==> config.mk <==
export PLATFORM = ihp-sg13g2
export DESIGN_NAME = uart_rx
export DESIGN_NICKNAME = d
export VERILOG_FILES = /design/src/rtl/uart_rx.sv
export SDC_FILE = /design/constraint.sdc
export NUM_CORES = 1
export LEC_CHECK = 0
export ABC_CLOCK_PERIOD_IN_PS = 1900
export BUFFER_PORTS_ARGS = -buffer_cell sg13g2_buf_2
export CORE_ASPECT_RATIO = 0.8
export CORE_UTILIZATION = 50
export DETAILED_ROUTE_END_ITERATION = 10
export GPL_TIMING_DRIVEN = 0
export HOLD_SLACK_MARGIN = 0.08
export PLACE_DENSITY = 0.71
export SLEW_MARGIN = 20
export SYNTH_ARGS = -nofsm -noshare
export SYNTH_HDL_FRONTEND = slang
export SYNTH_SLANG_ARGS = --single-unit
==> constraint.sdc <==
create_clock -name clk -period 1.9 [get_ports clk]
set_clock_uncertainty 0.15 [all_clocks]
set_input_delay 0.19 -clock clk [delete_from_list [all_inputs] [get_ports clk]]
set_output_delay 0.19 -clock clk [all_outputs]
set_load 0.01 [all_outputs]
==> src/rtl/uart_rx.sv <==
// uart_rx: oversampling 8N1 serial receiver.
// The line passes through a two-flop synchronizer, then an FSM times each bit
// from the detected start edge and samples it near mid-bit. Good frames
// update data_out with a one-cycle rx_valid strobe. A low stop bit gives a
// one-cycle rx_frame_err, and the receiver then waits for the line to return
// high before it looks for another start bit.
module uart_rx #(
  parameter int CLKS_PER_BIT = 16
) (
  input  logic       clk,
  input  logic       reset,
  input  logic       rx_data,
  output logic [7:0] data_out,
  output logic       rx_valid,
  output logic       rx_frame_err,
  output logic       rx_busy
);

  localparam int CW = $clog2(CLKS_PER_BIT);
  localparam logic [CW-1:0] HALF_M1 = CW'(CLKS_PER_BIT / 2 - 1);
  localparam logic [CW-1:0] BIT_M1  = CW'(CLKS_PER_BIT - 1);

  typedef enum logic [2:0] {
    ST_IDLE      = 3'd0,
    ST_START     = 3'd1,
    ST_DATA      = 3'd2,
    ST_STOP      = 3'd3,
    ST_WAIT_IDLE = 3'd4
  } state_t;

  logic          r_sync1;
  logic          r_sync2;
  state_t        r_state;
  logic [CW-1:0] r_cnt;
  logic [2:0]    r_bitIdx;
  logic [7:0]    r_shift;
  logic [7:0]    r_dataOut;
  logic          r_valid;
  logic          r_frameErr;

  state_t        w_stateNext;
  logic [CW-1:0] w_cntNext;
  logic [2:0]    w_bitIdxNext;
  logic [7:0]    w_shiftNext;
  logic [7:0]    w_dataOutNext;
  logic          w_validNext;
  logic          w_frameErrNext;
  logic          w_rxSync;

  assign w_rxSync = r_sync2;

  // Bring the asynchronous line into the clk domain; idle level is high.
  always_ff @(posedge clk or posedge reset) begin
    if (reset) begin
      r_sync1 <= 1'b1;
      r_sync2 <= 1'b1;
    end else begin
      r_sync1 <= rx_data;
      r_sync2 <= r_sync1;
    end
  end

  // State, bit timing and output registers.
  always_ff @(posedge clk or posedge reset) begin
    if (reset) begin
      r_state    <= ST_IDLE;
      r_cnt      <= '0;
      r_bitIdx   <= 3'd0;
      r_shift    <= 8'h00;
      r_dataOut  <= 8'h00;
      r_valid    <= 1'b0;
      r_frameErr <= 1'b0;
    end else begin
      r_state    <= w_stateNext;
      r_cnt      <= w_cntNext;
      r_bitIdx   <= w_bitIdxNext;
      r_shift    <= w_shiftNext;
      r_dataOut  <= w_dataOutNext;
      r_valid    <= w_validNext;
      r_frameErr <= w_frameErrNext;
    end
  end

  // Next-state logic: a half-bit delay lands sampling near mid-bit, then each
  // data and stop bit is sampled one full bit period after the previous one.
  always_comb begin
    w_stateNext    = r_state;
    w_cntNext      = r_cnt;
    w_bitIdxNext   = r_bitIdx;
    w_shiftNext    = r_shift;
    w_dataOutNext  = r_dataOut;
    w_validNext    = 1'b0;
    w_frameErrNext = 1'b0;

    case (r_state)
      ST_IDLE: begin
        if (!w_rxSync) begin
          w_stateNext = ST_START;
          w_cntNext   = '0;
        end
      end

      ST_START: begin
        if (r_cnt != HALF_M1) begin
          w_cntNext = r_cnt + 1'b1;
        end else if (!w_rxSync) begin
          w_stateNext  = ST_DATA;
          w_cntNext    = '0;
          w_bitIdxNext = 3'd0;
        end else begin
          w_stateNext = ST_IDLE;
          w_cntNext   = '0;
        end
      end

      ST_DATA: begin
        if (r_cnt != BIT_M1) begin
          w_cntNext = r_cnt + 1'b1;
        end else begin
          w_shiftNext[r_bitIdx] = w_rxSync;
          w_cntNext             = '0;
          if (r_bitIdx == 3'd7) begin
            w_stateNext = ST_STOP;
          end else begin
            w_bitIdxNext = r_bitIdx + 3'd1;
          end
        end
      end

      ST_STOP: begin
        if (r_cnt != BIT_M1) begin
          w_cntNext = r_cnt + 1'b1;
        end else begin
          w_cntNext = '0;
          if (w_rxSync) begin
            w_dataOutNext = r_shift;
            w_validNext   = 1'b1;
            w_stateNext   = ST_IDLE;
          end else begin
            w_frameErrNext = 1'b1;
            w_stateNext    = ST_WAIT_IDLE;
          end
        end
      end

      ST_WAIT_IDLE: begin
        if (w_rxSync) begin
          w_stateNext = ST_IDLE;
        end
      end

      default: begin
        w_stateNext = ST_IDLE;
        w_cntNext   = '0;
      end
    endcase
  end

  assign data_out     = r_dataOut;
  assign rx_valid     = r_valid;
  assign rx_frame_err = r_frameErr;
  assign rx_busy      = (r_state != ST_IDLE);

endmodule

-- Yosys cells after proc, flatten, opt, wreduce, memory -nomap -nowiden
Index checks and enable logic that the tools add are counted.
Widths: inputs -> output; s select.
- add/sub/neg operators: 2
- $lt $le $gt $ge: 2
- equal/unequal tests: 15
- mux-type cells: 27
- bitwise operators: 2
- reduce and logical (&&, ||, !) cells: 10
- operators by type and width (kind ; number):
    $mux 3 ; 11
    $ne 2x2->1 const B ; 8
    $pmux 4 s4 ; 1
    $pmux 3 s5 ; 1
    $mux 4 ; 3
    $bwmux 8 ; 1
    $mux 1 ; 7
    $eq 3x2->1 const B ; 2
    $eq 3x3->1 const B ; 2
    $pmux 3 s2 ; 1
    $reduce_and 6->1 ; 1
    $reduce_and 5->1 ; 1
    $add 4x1->4 const B ; 1
    $lt 3x4->1 const B ; 1
    $ne 4x3->1 const B ; 1
    $ne 4x4->1 const B ; 1
    $reduce_and 2->1 ; 2
    $add 3x1->3 const B ; 1
    $demux 1 s3 ; 1
    $eq 3x1->1 const B ; 1
    $ge 3x1->1 const B ; 1
    $logic_not 3->1 ; 1
    $reduce_and 3->1 ; 1
    $reduce_bool 3->1 ; 1
    other kinds (5) ; 6
- register bits after elaboration: 30
- output and inout bits: 11

-- Logic depth before layout (Yosys ltp)
Gate-level depths: netlist of run 1.
- depth in word-level cells: 5
- mapped depth: 5
- mapped depth without buffers: 4

-- Worst setup path before layout of run 1
No wires, ideal clock.
- path type: flip-flop to flip-flop
- start: reg r_cnt[3]
- end: reg r_dataOut[0], in the netlist data_out[0]
- setup time: 122 ps
- arrival time: 968 ps
- required time: 1628 ps
- slack: 660 ps
- cell stages (with the launch flop): 5
- cells stage by stage: dfrbpq_1 > nor2b_2 > nand3_1 > nor3_2 > mux2_1
- longest elaborated chain between the ends: 3
- RTL lines (item ; RTL line ; text):
    start: declaration ; 34 ; logic [CW-1:0] r_cnt;
    start signal: assignment ; 75 ; r_cnt <= w_cntNext;
    $ne 4x4->1 ; 131 ; if (r_cnt != BIT_M1) begin
    $not 1->1 (no source line) ; - ;
    $reduce_and 3->1 (no source line) ; - ;
    end signal: assignment ; 78 ; r_dataOut <= w_dataOutNext;
    end: declaration ; 37 ; logic [7:0] r_dataOut;
No other way between the ends.
A chain may end at the register's enable or synchronous reset.

-- Worst setup path after layout of run 1
- start: reg r_state[2]
- end: reg r_dataOut[5], in the netlist data_out[5]
- longest elaborated chain between the ends: 2
- RTL lines (item ; RTL line ; text):
    start: declaration ; 33 ; state_t r_state;
    start signal: assignment ; 74 ; r_state <= w_stateNext;
    $eq 3x2->1 ; 95 ; case (r_state)
    $reduce_and 3->1 (no source line) ; - ;
No other way between the ends.

==> impl_metrics.tcl, run 1 <==
set metrics [dict create \
    antenna_found_initial 0 \
    grt_max_degree 9 \
    rsz0062_at_grt "no" \
    grt_pass1_vias 1081 \
    avgSynthCellArea_sq_um 20.5 \
    path_max_fanout 8 \
    critPathTopFamily "simple AND/OR/NAND/NOR gates" \
    period_share_pct 77.3 \
    synth-seq-cells 30 \
    drive_gt1_share_pct 18.2 \
    timing.setup.tns_ns 0 \
    cp.depth 6 \
    crit_chain "buf_8 -> buf_1 -> nor2b_2 -> nand3_1 -> nor3_2 -> mux2_1" \
    drt_wl_total_um 3650 \
    netlist_instances 123 \
    synthFlopType "dfrbpq_1" \
    die_height_um 98.5 \
    hp-class "in -> async" \
    ant_nets 0 \
    num_rows 16 \
    clkSlewWorstSetupHoldPaths_ns 0.04 \
    slew_headroom_pct 85.6 \
    syn_to_final_growth_pct 14.5 \
    drt-metal2-wl_um 1930 \
    drt_first_iter_violations 95 \
    routed-wl-metal4_um 80 \
    pre_cts_slack_ns 0.424 \
    cts_root_buf "buf_4" \
    n_antenna_cell 0 \
    grt-ovfl-total 0 \
    design_area_sq_um 2880 \
    grt_pass1_wl_um 6260 \
    slew_violations 0 \
    synth_area_leader_cell "dfrbpq_1" \
    status "complete, no violations" \
    initial_core_util_pct 52.9 \
    fillers 236 \
    final.min_clock_period_ns 1.47 \
    critPathLaunchType "flop" \
    avgViaCountPerCell 6.36 \
    ir_drop_mv 4.18 \
    r2r-start "r_state[2]$_DFFE_PP0P_" \
    path_buf_inv 2 \
    cts_max_path_buffers 2 \
    cp-endpoint "data_out[5]$_DFFE_PP0P_" \
    synth_top_area_share_pct 58.4 \
    cts_setup_buffers 0 \
    arrival_ns 1.41 \
    cts_sinks 30 \
    criticalPathCategory "reg -> reg" \
    leakagePower_uw 0.135 \
    post-dp-hpwl_um 2690 \
    layout.nets 162 \
    metal3_length_um 1640 \
    grtUsageTotal_pct 5.20 \
    fmax_ghz 0.681 \
    drv_fanout 0 \
    setup_viol 0 \
    vias 1011 \
    crit_path_end_kind "flop" \
    taps 0 \
    cp-startpoint "r_state[2]$_DFFE_PP0P_" \
    synth_common_cells "30 x dfrbpq_1, 17 x mux2_1, 8 x inv_1, 8 x o21ai_1" \
    boundaryPins 14 \
    port_buffers 13 \
    synth_fp_nets 126 \
    worstMarginPinSlew_ns 0.361 \
    clock_latency_ns 0.21 \
    place_area_sq_um 2710 \
    wire_per_inst_um 23.0 \
    synth_area_leaders "dfrbpq_1 58%, mux2_1 12%, o21ai_1 2.9%" \
    timing.final.ws_setup_ns 0.431 \
    rr_endpoint "data_out[5]$_DFFE_PP0P_" \
    ctsHtreeMaxLevel 3 \
    core_sq_um 4760 \
    post_cts_resized 0 \
    die_width_um 114 \
    die-area_sq_um 11300 \
    max_cap_violations 0 \
    drt_first_pass_iters 4 \
    ctsHoldBuffers 2 \
    r2r_cells 6 \
    cts_tree "done" \
    synth_area_sq_um 2520 \
    r2r_slack_ns 0.43 \
    synth_seq_area_share_pct 58.4 \
    drcViolationCount 0 \
    numCtsBuffers 9 \
    slowest_delay_ns 0.33 \
    ys_warn_count 1 \
    critPathSlowestCell "nor3_2" \
    ys_types 28 \
    hold_viol 0 \
    cellPowerDensity_nw_per_um2 554 \
    crit_required_ns 1.84 \
    gp_congestion 0.454 \
    synth.most_common_cell "dfrbpq_1" \
]
==> worst min path at each step <==
stage / slack, ns / end
finish: 0.16 / r_shift[6]$_DFFE_PP0P_
CTS: 0.17 / data_out[3]$_DFFE_PP0P_
global route: 0.18 / data_out[3]$_DFFE_PP0P_
global placement: 0.03 / r_sync2$_DFF_PP1_
floorplan: 0.03 / r_sync2$_DFF_PP1_
detailed placement: 0.04 / r_sync2$_DFF_PP1_
==> worst min-delay path, delay by kind of cell <==
kind / cells / cell delay (ns)
buf+inv: 3 / 0.21
==> cell families after synthesis <==
family / Yosys count / synth area share (%)
AOI/OAI and AO/OA: 18 / 7.13
xor gates and xnor gates: 2 / 1.15
buffers and inverters: 12 / 3.82
DFF: 30 / 58.4
muxes: 17 / 12.3
and+or+nand+nor: 44 / 17.2
==> cells in the final DEF, fill, tap and decap left out, types with 6 or more instances in the layout <==
| cell | instances |
|---|---|
| o21ai_1 | 8 |
| buf_4 | 10 |
| buf_1 | 12 |
| buf_2 | 13 |
| inv_1 | 10 |
| dfrbpq_1 | 30 |
| nand3_1 | 7 |
| nor2_1 | 6 |
| mux2_1 | 17 |
| nand2_1 | 7 |
==> stage by stage <==
step	utilization, %	std cells	hold WS (ns)	total power, uW
floorplan	-	123	0.0336	1210
CTS	60.5	159	0.168	1600
global route	60.5	159	0.176	1680
detailed placement	56.9	146	0.0374	1280
finish	60.5	159	0.164	1600
global placement	55.3	136	0.0346	1250
==> sequential cells by signal, indices dropped and copies added (netlist names) <==
register      count
data_out          8
r_shift           8
r_bitIdx          3
rx_frame_err      1
r_sync1           1
r_state           3
r_sync2           1
r_cnt             4
rx_valid          1
==> per-layer routing <==
layer   share of wire (%)  track usage [%]
Metal5                  0                0
Metal2                 53             13.4
Metal4                2.2                0
Metal3                 45             8.08
==> final cells by class <==
cell class | count | area [sq um] | share of cell area [%]
clock inverter | 2 | 10.9 | 0.378
inverter | 8 | 43.5 | 1.51
buffer | 4 | 52.6 | 1.83
multi-input combinational | 81 | 951 | 33.0
clock buffer | 9 | 131 | 4.53
sequential | 30 | 1470 | 51.0
timing repair buffer | 25 | 223 | 7.75
==> where the power goes <==
part           internal [uW]  switching (uW)  total [uW]
sequential               955            60.3        1020
combinational            116             145         261
clock                    176             144         320
total                   1250             349        1600
Power figures use the tool's default switching activity.
==> inputs of run 2 (changes only) <==
Settings changed: ABC_AREA set to 1, ABC_CLOCK_PERIOD_IN_PS 1900 to 1500.
Clock period 1.9 ns to 1.5 ns, I/O delays scaled along.
==> run 2 against run 1 <==
  * First-iteration DRC count down 17%
  * Count of clock-buffer cells in the layout did not move
  * Flip-flop and latch count unchanged
  * Register-to-register slack lost 0.25 ns
  * Critical path depth increased by 1
  * Fmax up 12%
  * Critical endpoint is now data_out[7]$_DFFE_PP0P_
==> impl_metrics.tcl, run 2 <==
set metrics [dict create \
    grt_pass1_wl_um 6800 \
    holdWs_ns 0.137 \
    ctsHoldBuffers 2 \
    synth_seq_area_share_pct 56.1 \
    core_sq_um 4880 \
    synth_common_cells "54 x nand2_1, 30 x dfrbpq_1, 21 x inv_1" \
    setup_viol 0 \
    p_total_uw 2160 \
    taps 0 \
    arrival_ns 1.25 \
    cellPowerDensity_nw_per_um2 728 \
    die-area_sq_um 11600 \
    drcViolationCount 0 \
    initial_core_util_pct 53.7 \
    avgViaCountPerCell 5.64 \
    drv_fanout 0 \
    drt_first_pass_iters 4 \
    highest_layer "Metal4" \
    max_cap_violations 0 \
    fmax_ghz 0.760 \
    clkSlewWorstSetupHoldPaths_ns 0.04 \
    boundaryPins 14 \
    dp.cells 193 \
    post_cts_resized 0 \
    grt-ovfl-total 0 \
    final_cells 206 \
    ctsHtreeMaxLevel 3 \
    status "complete, no violations" \
    drt_wl_total_um 3860 \
    crit_required_ns 1.43 \
    period_share_pct 87.7 \
    grt_max_degree 9 \
    cts_max_path_buffers 2 \
    vias 1161 \
    slew_violations 0 \
    criticalPathCategory "reg -> reg" \
    drive_gt1_share_pct 16.0 \
    mostFrequentLayoutCells "54 x nand2_1, 30 x dfrbpq_1, 23 x inv_1" \
    synthFlopType "dfrbpq_1" \
    hold_viol 0 \
    clock_latency_ns 0.22 \
    drt_first_iter_violations 79 \
    hp-class "in -> async" \
    netlist_instances 172 \
    antenna_found_initial 0 \
    port_buffers 13 \
    cts_setup_buffers 0 \
    layout.nets 209 \
    gp_congestion 0.461 \
    ys_types 20 \
    post-dp-hpwl_um 2850 \
    wire_per_inst_um 18.8 \
    rsz0062_at_grt "no" \
    synth.most_common_cell "nand2_1" \
    synth_area_leaders "dfrbpq_1 56%, nand2_1 15%, nand3_1 4.9%" \
    synth-seq-cells 30 \
    avgSynthCellArea_sq_um 15.2 \
    crit_path_end_kind "flop" \
    cts_root_buf "buf_4" \
    critPathLaunchType "flop" \
    synth_area_leader_cell "dfrbpq_1" \
    ys_warn_count 1 \
    utilization_pct 60.9 \
    metal3_length_um 1750 \
    leakagePower_uw 0.131 \
    cts_sinks 30 \
    layout_commonest_cell "nand2_1" \
    worstMarginPinSlew_ns 0.271 \
    synth_top_area_share_pct 56.1 \
    routed-wl-metal4_um 68 \
    numCtsBuffers 9 \
    num_rows 16 \
    cts_tree "done" \
    slew_headroom_pct 89.2 \
    grtUsageTotal_pct 5.46 \
    grt_pass1_vias 1178 \
    synth_fp_nets 175 \
    fillers 269 \
    ir_drop_mv 3.68 \
    timing.setup.tns_ns 0 \
    drt-metal2-wl_um 2050 \
    synth_area_sq_um 2620 \
    ant_nets 0 \
    path_max_fanout 8 \
    n_antenna_cell 0 \
    die_width_um 116 \
    die_height_um 99.7 \
    syn_to_final_growth_pct 13.4 \
    final.min_clock_period_ns 1.32 \
]
==> run 2: cell types whose count changed in the layout (fill, tap and decap cells not counted), sizes merged, moves of 4 or more <==
cell | previous run | this run
nand2 | 7 | 56
o21ai | 8 | 12
mux2 | 17 | 0
nor2 | 6 | 14
nand3 | 7 | 14
inv | 10 | 25
==> run 2: logic make-up (layout without fill, tap and decap cells) <==
family	Yosys count	count (layout)	synth area share, %
and+or+nand+nor	97	97	30.5
DFF	30	30	56.1
buffers and inverters	26	60	6.65
AOI/OAI and AO/OA	19	19	6.72
==> run 2: final cells by class <==
cell class | instances | area, sq um | area share (%)
sequential | 30 | 1470 | 49.5
clock buffer | 9 | 131 | 4.40
clock inverter | 2 | 10.9 | 0.367
multi-input combinational | 116 | 974 | 32.8
timing repair buffer | 23 | 209 | 7.03
buffer | 3 | 45.4 | 1.53
inverter | 23 | 129 | 4.34
==> run 2: path summary, 6_finish.rpt <==
| kind | startpoint | to | slack [ns] | cells after the start |
|---|---|---|---|---|
| max | r_cnt[0]$_DFFE_PP0P_ | data_out[7]$_DFFE_PP0P_ | 0.18 | 7 |
| min | reset | rx_valid$_DFF_PP0_ | 0.14 | 3 |
| max reg2reg | r_cnt[0]$_DFFE_PP0P_ | data_out[7]$_DFFE_PP0P_ | 0.18 | 7 |
| min reg2reg | r_shift[5]$_DFFE_PP0P_ | r_shift[5]$_DFFE_PP0P_ | 0.14 | 2 |
| max in group asynchronous | reset | data_out[4]$_DFFE_PP0P_ | 0.52 | 5 |
| min in group clk | r_shift[5]$_DFFE_PP0P_ | r_shift[5]$_DFFE_PP0P_ | 0.14 | 2 |
==> run 2: critical path: stages (launching register included) <==
cell,delay [ns]
dfrbpq_1,0.22
nand2_2,0.12
nor3_2,0.12
nand4_1,0.12
buf_4,0.13
buf_8,0.08
buf_1,0.13
o21ai_1,0.12
==> run 2: through the flow <==
stage                     area, sq um  worst slack, ns
after global routing             2970           0.0326
final                            2970            0.185
after detailed placement         2790            0.179
after floorplan                  2620            0.467
after CTS                        2970            0.168
after global placement           2740            0.238
==> run 2: power by group <==
group	switching [uW]	internal, uW
sequential	74.6	1290
clock	185	223
combinational	247	142
total	507	1650
==> run 2: per-layer routing <==
| metal | vias to the layer above | track usage [%] |
|---|---|---|
| Metal4 | 0 | 0 |
| Metal2 | 513 | 14.0 |
| Metal5 | - | 0 |
| Metal3 | 14 | 8.72 |
| Metal1 | 634 | - |
